**config.mk**
```make
export PLATFORM = asap7
export DESIGN_NAME = ttt_core
export DESIGN_NICKNAME = d
export VERILOG_FILES = /design/src/rtl/ttt_pkg.sv /design/src/rtl/ttt_core_ai.sv /design/src/rtl/ttt_core.sv
export SDC_FILE = /design/constraint.sdc
export NUM_CORES = 1
export LEC_CHECK = 0
export ABC_CLOCK_PERIOD_IN_PS = 870
export BUFFER_PORTS_ARGS = -buffer_cell BUFx2_ASAP7_75t_R
export CAP_MARGIN = 30
export CORE_UTILIZATION = 60
export CORNER = TC
export DETAILED_ROUTE_END_ITERATION = 8
export PLACE_DENSITY = 0.77
export SYNTH_ARGS = -nofsm -noshare
export SYNTH_HDL_FRONTEND = slang
export SYNTH_SLANG_ARGS = --single-unit
```
**constraint.sdc**
```tcl
# times in ps, capacitances in fF
create_clock -name clk -period 870 [get_ports clk]
set_input_delay 130.5 -clock clk [delete_from_list [all_inputs] [get_ports clk]]
set_output_delay 130.5 -clock clk [all_outputs]
set_load 1 [all_outputs]
```
**src/rtl/ttt_pkg.sv**
```systemverilog
// Shared definitions for the tic-tac-toe core: cell and winner codes, FSM
// state encodings, win-line table and board helper functions.
package ttt_pkg;

   localparam logic [1:0] CELL_EMPTY = 2'b00;
   localparam logic [1:0] CELL_X     = 2'b01;
   localparam logic [1:0] CELL_O     = 2'b10;

   localparam logic [1:0] WIN_NONE   = 2'b00;
   localparam logic [1:0] WIN_X      = 2'b01;
   localparam logic [1:0] WIN_O      = 2'b10;
   localparam logic [1:0] WIN_TIE    = 2'b11;

   localparam int unsigned NUM_CELLS = 9;
   localparam int unsigned NUM_LINES = 8;
   localparam logic [3:0]  NO_CELL   = 4'hF;

   typedef logic [2:0] state_t;

   localparam state_t P_WAIT   = 3'd0;
   localparam state_t P_CHECK  = 3'd1;
   localparam state_t AI_START = 3'd2;
   localparam state_t AI_WAIT  = 3'd3;
   localparam state_t AI_CHECK = 3'd4;
   localparam state_t OVER     = 3'd5;

   // Rows, columns, then the two diagonals.
   localparam logic [3:0] WIN_LINES [NUM_LINES][3] = '{
      '{4'd0, 4'd1, 4'd2},
      '{4'd3, 4'd4, 4'd5},
      '{4'd6, 4'd7, 4'd8},
      '{4'd0, 4'd3, 4'd6},
      '{4'd1, 4'd4, 4'd7},
      '{4'd2, 4'd5, 4'd8},
      '{4'd0, 4'd4, 4'd8},
      '{4'd2, 4'd4, 4'd6}
   };

   // Read one cell; indices beyond the board read as 11 so they never
   // look empty.
   function automatic logic [1:0] cell_of(input logic [17:0] board, input logic [3:0] idx);
      logic [1:0] code;
      code = 2'b11;
      for (int i = 0; i < NUM_CELLS; i++) begin
         if (idx == 4'(i)) code = board[2*i +: 2];
      end
      return code;
   endfunction

   // Write one cell; indices beyond the board leave it untouched.
   function automatic logic [17:0] set_cell(input logic [17:0] board, input logic [3:0] idx,
                                            input logic [1:0] code);
      logic [17:0] nb;
      nb = board;
      for (int i = 0; i < NUM_CELLS; i++) begin
         if (idx == 4'(i)) nb[2*i +: 2] = code;
      end
      return nb;
   endfunction

   // 1 when every cell of at least one line holds the given code.
   function automatic logic line_owner(input logic [17:0] board, input logic [1:0] code);
      logic hit;
      logic full;
      hit = 1'b0;
      for (int l = 0; l < NUM_LINES; l++) begin
         full = 1'b1;
         for (int k = 0; k < 3; k++) begin
            if (cell_of(board, WIN_LINES[l][k]) != code) full = 1'b0;
         end
         if (full) hit = 1'b1;
      end
      return hit;
   endfunction

endpackage

```
**src/rtl/ttt_core_ai.sv**
```systemverilog
// Hardware opponent: captures the board on start, picks a cell one cycle
// later and presents it with a single-cycle done pulse.
module ai_agent
   import ttt_pkg::*;
(
   input  logic        clk,
   input  logic        rst,
   input  logic        start,
   input  logic [17:0] cell_position,
   output logic [3:0]  ai_tick,
   output logic        done
);

   logic        vld_p0_q;
   logic [17:0] board_p0_q;
   logic        vld_p1_q;
   logic [3:0]  tick_p1_q;
   logic [3:0]  tick_q;
   logic        done_q;

   // Centre first, otherwise the highest-index empty cell. A full board
   // yields NO_CELL, which the top treats as an invalid reply.
   function automatic logic [3:0] pick_cell(input logic [17:0] board);
      logic [3:0] sel;
      sel = NO_CELL;
      if (cell_of(board, 4'd4) == CELL_EMPTY) begin
         sel = 4'd4;
      end else begin
         for (int i = 0; i < NUM_CELLS; i++) begin
            if (cell_of(board, 4'(i)) == CELL_EMPTY) sel = 4'(i);
         end
      end
      return sel;
   endfunction

   // Control path: valid bits and done pulse, cleared by reset so a
   // request in flight is dropped.
   always_ff @(posedge clk) begin
      if (rst) begin
         vld_p0_q <= 1'b0;
         vld_p1_q <= 1'b0;
         done_q   <= 1'b0;
      end else begin
         vld_p0_q <= start;
         vld_p1_q <= vld_p0_q;
         done_q   <= vld_p1_q;
      end
   end

   // Data path: stage p0 captures the board, stage p1 selects, the output
   // register holds the choice until the next request completes.
   always_ff @(posedge clk) begin
      if (start) board_p0_q <= cell_position;
      // stage p0 -> p1
      if (vld_p0_q) tick_p1_q <= pick_cell(board_p0_q);
      // stage p1 -> output
      if (vld_p1_q) tick_q <= tick_p1_q;
   end

   assign ai_tick = tick_q;
   assign done    = done_q;

endmodule

```
**src/rtl/ttt_core.sv**
```systemverilog
// Tic-tac-toe game core: player move entry, AI reply sequencing, win and
// tie detection, and the board/status registers seen by the UI.
module ttt_core
   import ttt_pkg::*;
(
   input  logic        clk,
   input  logic        rst,
   input  logic [3:0]  p_tick,
   input  logic        p_confirm,
   output logic [17:0] cell_position,
   output logic [1:0]  winner,
   output logic        player_turn,
   output logic [3:0]  move_cnt
);

   state_t      state_q,    state_d;
   logic [17:0] board_q,    board_d;
   logic [1:0]  winner_q,   winner_d;
   logic        turn_q,     turn_d;
   logic [3:0]  cnt_q,      cnt_d;
   logic        ai_start_q, ai_start_d;
   logic        p_confirm_q;
   logic        p_rise;
   logic [3:0]  ai_tick;
   logic        ai_done;

   assign p_rise = p_confirm & ~p_confirm_q;

   ai_agent u_ai (
      .clk           (clk),
      .rst           (rst),
      .start         (ai_start_q),
      .cell_position (board_q),
      .ai_tick       (ai_tick),
      .done          (ai_done)
   );

   // Next-state logic for the game FSM and the board/status registers.
   always_comb begin
      state_d    = state_q;
      board_d    = board_q;
      winner_d   = winner_q;
      turn_d     = turn_q;
      cnt_d      = cnt_q;
      ai_start_d = 1'b0;
      case (state_q)
         P_WAIT: begin
            if (p_rise && (p_tick <= 4'd8) && (cell_of(board_q, p_tick) == CELL_EMPTY)) begin
               board_d = set_cell(board_q, p_tick, CELL_X);
               cnt_d   = cnt_q + 4'd1;
               turn_d  = 1'b0;
               state_d = P_CHECK;
            end
         end
         P_CHECK: begin
            if (line_owner(board_q, CELL_X)) begin
               winner_d = WIN_X;
               state_d  = OVER;
            end else if (cnt_q == 4'd9) begin
               winner_d = WIN_TIE;
               state_d  = OVER;
            end else begin
               state_d = AI_START;
            end
         end
         AI_START: begin
            ai_start_d = 1'b1;
            state_d    = AI_WAIT;
         end
         AI_WAIT: begin
            if (ai_done) begin
               if ((ai_tick <= 4'd8) && (cell_of(board_q, ai_tick) == CELL_EMPTY)) begin
                  board_d = set_cell(board_q, ai_tick, CELL_O);
                  cnt_d   = cnt_q + 4'd1;
                  state_d = AI_CHECK;
               end else begin
                  // Invalid reply: hand the move back to the player unchanged.
                  turn_d  = 1'b1;
                  state_d = P_WAIT;
               end
            end
         end
         AI_CHECK: begin
            if (line_owner(board_q, CELL_O)) begin
               winner_d = WIN_O;
               state_d  = OVER;
            end else if (cnt_q == 4'd9) begin
               winner_d = WIN_TIE;
               state_d  = OVER;
            end else begin
               turn_d  = 1'b1;
               state_d = P_WAIT;
            end
         end
         OVER: begin
            // The restarting edge is consumed here and never places a move.
            if (p_rise) begin
               board_d  = '0;
               cnt_d    = 4'd0;
               winner_d = WIN_NONE;
               turn_d   = 1'b1;
               state_d  = P_WAIT;
            end
         end
         default: begin
            state_d = P_WAIT;
         end
      endcase
   end

   // State, board and confirm-history registers.
   always_ff @(posedge clk) begin
      if (rst) begin
         state_q     <= P_WAIT;
         board_q     <= '0;
         winner_q    <= WIN_NONE;
         turn_q      <= 1'b1;
         cnt_q       <= 4'd0;
         ai_start_q  <= 1'b0;
         p_confirm_q <= 1'b0;
      end else begin
         state_q     <= state_d;
         board_q     <= board_d;
         winner_q    <= winner_d;
         turn_q      <= turn_d;
         cnt_q       <= cnt_d;
         ai_start_q  <= ai_start_d;
         p_confirm_q <= p_confirm;
      end
   end

   assign cell_position = board_q;
   assign winner        = winner_q;
   assign player_turn   = turn_q;
   assign move_cnt      = cnt_q;

endmodule

```
==> impl_metrics.py, run 1 <==
metrics = {
    "sta": {
        "fmax_ghz": 2.35,
        "clock_skew_ps": 6.10,
        "finalSetupTns_ps": 0,
        "setup_viol": 0,
        "drv_slew": 0,
        "post-route-period-util": 0.488,
        "worst_slew_pin_slew_ps": 119,
        "hold_viol": 0,
        "rsz0062_at_grt": "no",
        "slew_headroom": 0.629,
        "setup_ws_ps": 445,
        "layout_min_cycle_time_ps": 425,
        "whs_ps": 54.4,
    },
    "yosys": {
        "synth_xor_area_frac": 0,
        "synthSimpleGateAreaFrac": 0.283,
        "netlist_area_um2": 54.2,
        "synthDominantCellAreaShare": 0.318,
        "synth_fp_nets": 440,
        "yosys.area_share.adder": 0,
        "yosys_warnings": 1,
        "ys_seq_area_frac": 0.318,
        "netlist_instances": 433,
        "synth_area_leaders": "DFFHQNx1, NAND2x1, OA21x2",
        "postSynthAreaPerCell_um2": 0.125,
        "yosys.area.top_type": "DFFHQNx1",
        "synth_comb_area_leader": "compound AO/OA/AOI/OAI gates",
        "async_flop_share": 0,
        "ys_ff_latch": 59,
        "synthFlopType": "DFFHQNx1",
        "synth-compound-area-share": 0.298,
        "synth_cell_types": 35,
    },
    "die": {
        "die_w_um": 11.5,
        "io_pins": 32,
        "floorplan.core_area_um2": 86.8,
        "start_util": 0.624,
        "die_area_um2": 132,
        "die_h_um": 11.5,
        "rows": 34,
    },
    "min_path": {
        "min-delay-start": "u_ai.tick_p1_q[2]$_SDFFCE_PP1P_",
        "hold_path_class": "flip-flop to flip-flop",
    },
    "clock_tree": {
        "cts_sinks": 59,
        "cts_tree": "done",
        "clock_latency_ps": 62,
        "cts_setup_buffers": 0,
        "ctsRootBufferMaster": "BUFx2",
        "cts_inserted_buffers": 9,
        "hold_buffers": 0,
        "clkTransAtPathRegs_ps": 30,
        "ctsResizeCount": 0,
        "htree_levels": 3,
        "clockBufferDepth": 2,
    },
    "setup_path": {
        "path_class": "flip-flop to flip-flop",
        "r2r_slack_ps": 445,
        "start_kind": "flip-flop",
        "crit_slowest_cell": "DFFHQNx1",
        "critPathMaxStageDelay_ps": 90,
        "critPathBufInv": 1,
        "cp.required_ps": 917,
        "path_delay_family": "simple AND/OR/NAND/NOR gates",
        "reg2reg_from": "state_q[1]$_SDFFE_PP0P_",
        "crit_chain": "INVx4, AND3x1, AND5x2, AOI21x1, OA211x2, OR5x1, AOI221x1",
        "cp-end-kind": "flip-flop",
        "critPathArrivalTime_ps": 472,
        "crit_start": "state_q[1]$_SDFFE_PP0P_",
        "cp_max_fo": 24,
    },
    "layout": {
        "n_antenna_cell": 0,
        "fin_nets": 453,
        "drive_gt1_frac": 0.276,
        "design_area_um2": 56.6,
        "final_core_util": 0.652,
        "final_common_cell": "DFFHQNx1",
        "layout_common_cells": "DFFHQNx1, NAND2x1, INVx1, BUFx2, OA21x2",
        "syn2layout_area_growth_pct": 4.49,
        "fillers": 481,
    },
    "pwr": {
        "leakagePower_nw": 46.3,
        "ir_drop_mv": 2.29,
        "powerDensity_nw_per_um2": 7290,
    },
    "routing": {
        "ant_nets": 0,
        "drt_iter0_drc": 163,
        "vias": 4108,
        "drt_pre_antenna_iters": 4,
        "routed_via_density": 7.95,
        "drcViolationCount": 0,
        "drt-total-wl_um": 1130,
        "wl_per_cell_um": 2.19,
    },
    "status": {
        "status": "finished, final reports clean",
    },
    "place": {
        "io_buffers": 31,
        "placed_cell_area_um2": 55.3,
        "place_ws_ps": 404,
        "gp_congestion": 0.546,
        "dp_hpwl_um": 826,
    },
    "global_route": {
        "grt_start_max_net_pins": 38,
        "grt_overflow": 0,
        "grt_first_pass_wirelength_um": 1840,
        "first_global_vias": 3754,
        "grt_util_all_layers": 0.106,
    },
    "job": {
        "drv_cap": 0,
    },
}
[flip-flops by register name, summed over array words and instances (netlist names), 2 cells and up]
signal / count
state_q: 3
u_ai.ai_tick: 4
cell_position: 18
u_ai.tick_p1_q: 4
u_ai.board_p0_q: 18
winner: 2
move_cnt: 4
[worst reg2reg max path, stage by stage (launching register included)]
cell      delay [ps]
DFFHQNx1          90
INVx4             28
AND3x1            66
AND5x2            54
AOI21x1           12
OA211x2           76
OR5x1             68
AOI221x1          17
[per-stage QoR]
stage | instances | power (W)
after floorplan | 433 | 0.000360
after global placement | 503 | 0.000363
after detailed placement | 503 | 0.000364
after CTS | 517 | 0.000411
after global routing | 517 | 0.000427
final | 517 | 0.000413
[logic make-up (layout without fill, tap and decap cells)]
group | count (synthesis) | count (layout)
flip-flops | 59 | 59
buffers and inverters | 80 | 96
AO/OA/AOI/OAI | 136 | 136
AND/OR/NAND/NOR | 158 | 158
[report_power, final]
part / switching [W] / total, W / internal, W / leakage, nW
clock network: 0.0000281 / 0.0000499 / 0.0000218 / 1.41
registers: 0.0000383 / 0.000167 / 0.000129 / 13.3
logic: 0.000106 / 0.000196 / 0.0000896 / 31.6
total: 0.000172 / 0.000413 / 0.000240 / 46.3
[final cells by class]
type	count	area (um^2)	area share
well taps	68	1.98	0.0350
clock buffers	13	1.21	0.0214
multi-input cells	294	31.5	0.556
inverters	50	2.32	0.0410
clock inverters	1	0.0729	0.00129
flip-flops and latches	59	17.2	0.304
repair buffers	32	2.35	0.0415
[worst paths after layout]
check                                    end  cells after the start
max           cell_position[11]$_SDFFE_PP0P_                      7
min reg2reg  u_ai.tick_p1_q[2]$_SDFFCE_PP1P_                      1
max reg2reg   cell_position[11]$_SDFFE_PP0P_                      7
min          u_ai.tick_p1_q[2]$_SDFFCE_PP1P_                      1
[cells in the mapped netlist (all sizes together) (11+ instances only)]
cell type   n
AND2       15
AND3       14
AND4       16
AO21       30
AO32       14
AOI221     11
BUF        30
DFFHQN     59
INV        50
NAND2      45
NOR2       11
OA21       38
OR3        20
OR4        24
[per-layer routing]
metal  wire length [um]  GRT usage
M7                    0          0
M3                  542      0.204
M6                    0          0
M4                  116     0.0278
M5                   30     0.0294
M2                  440      0.255
Note: power is estimated with default switching activity, not from simulation.
==> run 2, diff against run 1 <==
Settings changed: ABC_CLOCK_PERIOD_IN_PS 870 to 430.
Clock period 870 ps to 430 ps, I/O delays scaled along.
==> impl_metrics.py, run 2 (same netlist as run 1, synthesis figures left out) <==
metrics = {
    "place": {
        "gp_congestion": 0.556,
        "place_ws_ps": 36.4,
        "placed_cell_area_um2": 56.2,
        "dp_hpwl_um": 860,
        "dpl.cell_count": 513,
        "io_buffers": 31,
    },
    "layout": {
        "final_cells": 528,
        "layout_common_cells": "DFFHQNx1, NAND2x1, INVx1, BUFx2, OA21x2",
        "design_area_um2": 58.3,
        "syn2layout_area_growth_pct": 7.59,
        "fin_nets": 463,
        "final_common_cell": "DFFHQNx1",
        "drive_gt1_frac": 0.293,
        "n_antenna_cell": 0,
    },
    "global_route": {
        "m2_usage": 0.249,
        "top_usage_layer": "M2",
        "grt_start_max_net_pins": 38,
        "grt_use_m4": 0.0308,
        "grt_util_all_layers": 0.107,
        "grt_overflow": 0,
        "use_m3": 0.218,
        "first_global_vias": 3826,
        "grt_first_pass_wirelength_um": 1860,
    },
    "die": {
        "die_w_um": 11.5,
        "die_h_um": 11.5,
        "floorplan.core_area_um2": 86.8,
        "start_util": 0.624,
        "die_area_um2": 132,
        "rows": 34,
        "io_pins": 32,
    },
    "setup_path": {
        "cp.required_ps": 476,
        "reg2regPathDepth": 7,
        "critPathMaxStageDelay_ps": 94,
        "crit_chain": "AND3x1, OA21x2, OA31x2, AO211x2, OA21x2, NOR3x2, AOI221x1",
        "cp_common_cell": "OA21x2",
        "cp-end-kind": "flip-flop",
        "reg2reg_to": "cell_position[5]$_SDFFE_PP0P_",
        "critPathArrivalTime_ps": 456,
        "start_kind": "flip-flop",
        "cp_max_fo": 26,
        "r2r_slack_ps": 19,
        "path_class": "flip-flop to flip-flop",
        "crit_slowest_cell": "DFFHQNx1",
        "reg2reg_from": "state_q[1]$_SDFFE_PP0P_",
    },
    "pwr": {
        "ir_drop_mv": 4.86,
        "p_comb_frac": 0.469,
        "p_int_w": 0.000542,
        "leakagePower_nw": 49.2,
        "power.switching_w": 0.000359,
        "powerDensity_nw_per_um2": 15500,
        "power.share.sequential": 0.364,
        "switching_share": 0.399,
        "clockPowerShare": 0.167,
    },
    "clock_tree": {
        "ctsResizeCount": 0,
        "cts_inserted_buffers": 9,
        "clkTransAtPathRegs_ps": 33,
        "cts_sinks": 59,
        "ctsRootBufferMaster": "BUFx2",
        "hold_buffers": 0,
        "cts_setup_buffers": 0,
        "htree_levels": 3,
        "clockBufferDepth": 2,
        "clock_latency_ps": 65,
        "cts_tree": "done",
    },
    "sta": {
        "hold_viol": 0,
        "post-route-period-util": 0.955,
        "fmax_ghz": 2.44,
        "setup_viol": 0,
        "finalSetupTns_ps": 0,
        "rsz0062_at_grt": "no",
        "drv_slew": 0,
        "layout_min_cycle_time_ps": 411,
        "slew_headroom": 0.622,
        "clock_skew_ps": 7.30,
        "setup_ws_ps": 19.3,
        "worst_slew_pin_slew_ps": 121,
        "whs_ps": 21.3,
    },
    "routing": {
        "vias": 4208,
        "drt_iter0_drc": 150,
        "routed_via_density": 7.97,
        "drcViolationCount": 0,
        "wl_per_cell_um": 2.21,
        "drt-total-wl_um": 1170,
        "drt_pre_antenna_iters": 4,
        "ant_nets": 0,
    },
    "status": {
        "status": "finished, final reports clean",
    },
    "job": {
        "drv_cap": 0,
    },
    "min_path": {
        "holdPathStages": 2,
        "min-delay-start": "p_confirm",
        "min_to": "p_confirm_q$_SDFF_PP0_",
        "hold_path_class": "input pin to flip-flop",
    },
}
-- run 2: area by class of cell --
type	instances	area [um^2]
multi-input cells	294	31.5
flip-flops and latches	59	17.2
repair buffers	42	3.22
inverters	50	2.32
clock inverters	1	0.0729
well taps	68	1.98
fillers	486	28.5
clock buffers	14	2.01
-- run 2: power by group through the flow --
stage          sequential [W]  combinational, W  clock, W
6_report             0.000328          0.000422  0.000150
5_1_grt              0.000332          0.000439  0.000156
4_1_cts              0.000327          0.000418  0.000151
3_5_place_dp         0.000334          0.000417         0
3_3_place_gp         0.000335          0.000413         0
2_1_floorplan        0.000308          0.000420         0
-- run 2: critical path, delay by kind of cell, from the launching register on --
family / cells / cell delay [ps]
AO/OA/AOI/OAI: 5 / 178
AND/OR/NAND/NOR: 2 / 109
flip-flops: 1 / 94
-- run 2: per-layer routing --
metal  wire, um  share of wire  vias up
M7            0              0        -
M6            0              0        0
M5           27          0.023        0
M4          116          0.099       50
M3          583           0.50      298
M2          441           0.38     2246
M1            -              -     1614
-- run 2: how the worst max path moves through the flow --
stage	startpoint	to	slack, ps	cells after the start
final	state_q[1]$_SDFFE_PP0P_	cell_position[5]$_SDFFE_PP0P_	19	7
after floorplan	p_tick[2]	move_cnt[0]$_SDFFE_PP0P_	70	9
after detailed placement	p_tick[0]	cell_position[15]$_SDFFE_PP0P_	36	8
after global routing	state_q[1]$_SDFFE_PP0P_	cell_position[3]$_SDFFE_PP0P_	14	7
after global placement	p_tick[0]	cell_position[15]$_SDFFE_PP0P_	43	8
after CTS	state_q[1]$_SDFFE_PP0P_	cell_position[5]$_SDFFE_PP0P_	31	7
-- run 2: through the flow --
stage / util / power (W)
6_report: 0.672 / 0.000901
3_3_place_gp: 0.648 / 0.000748
3_5_place_dp: 0.648 / 0.000751
5_1_grt: 0.672 / 0.000927
4_1_cts: 0.672 / 0.000896
2_1_floorplan: - / 0.000728
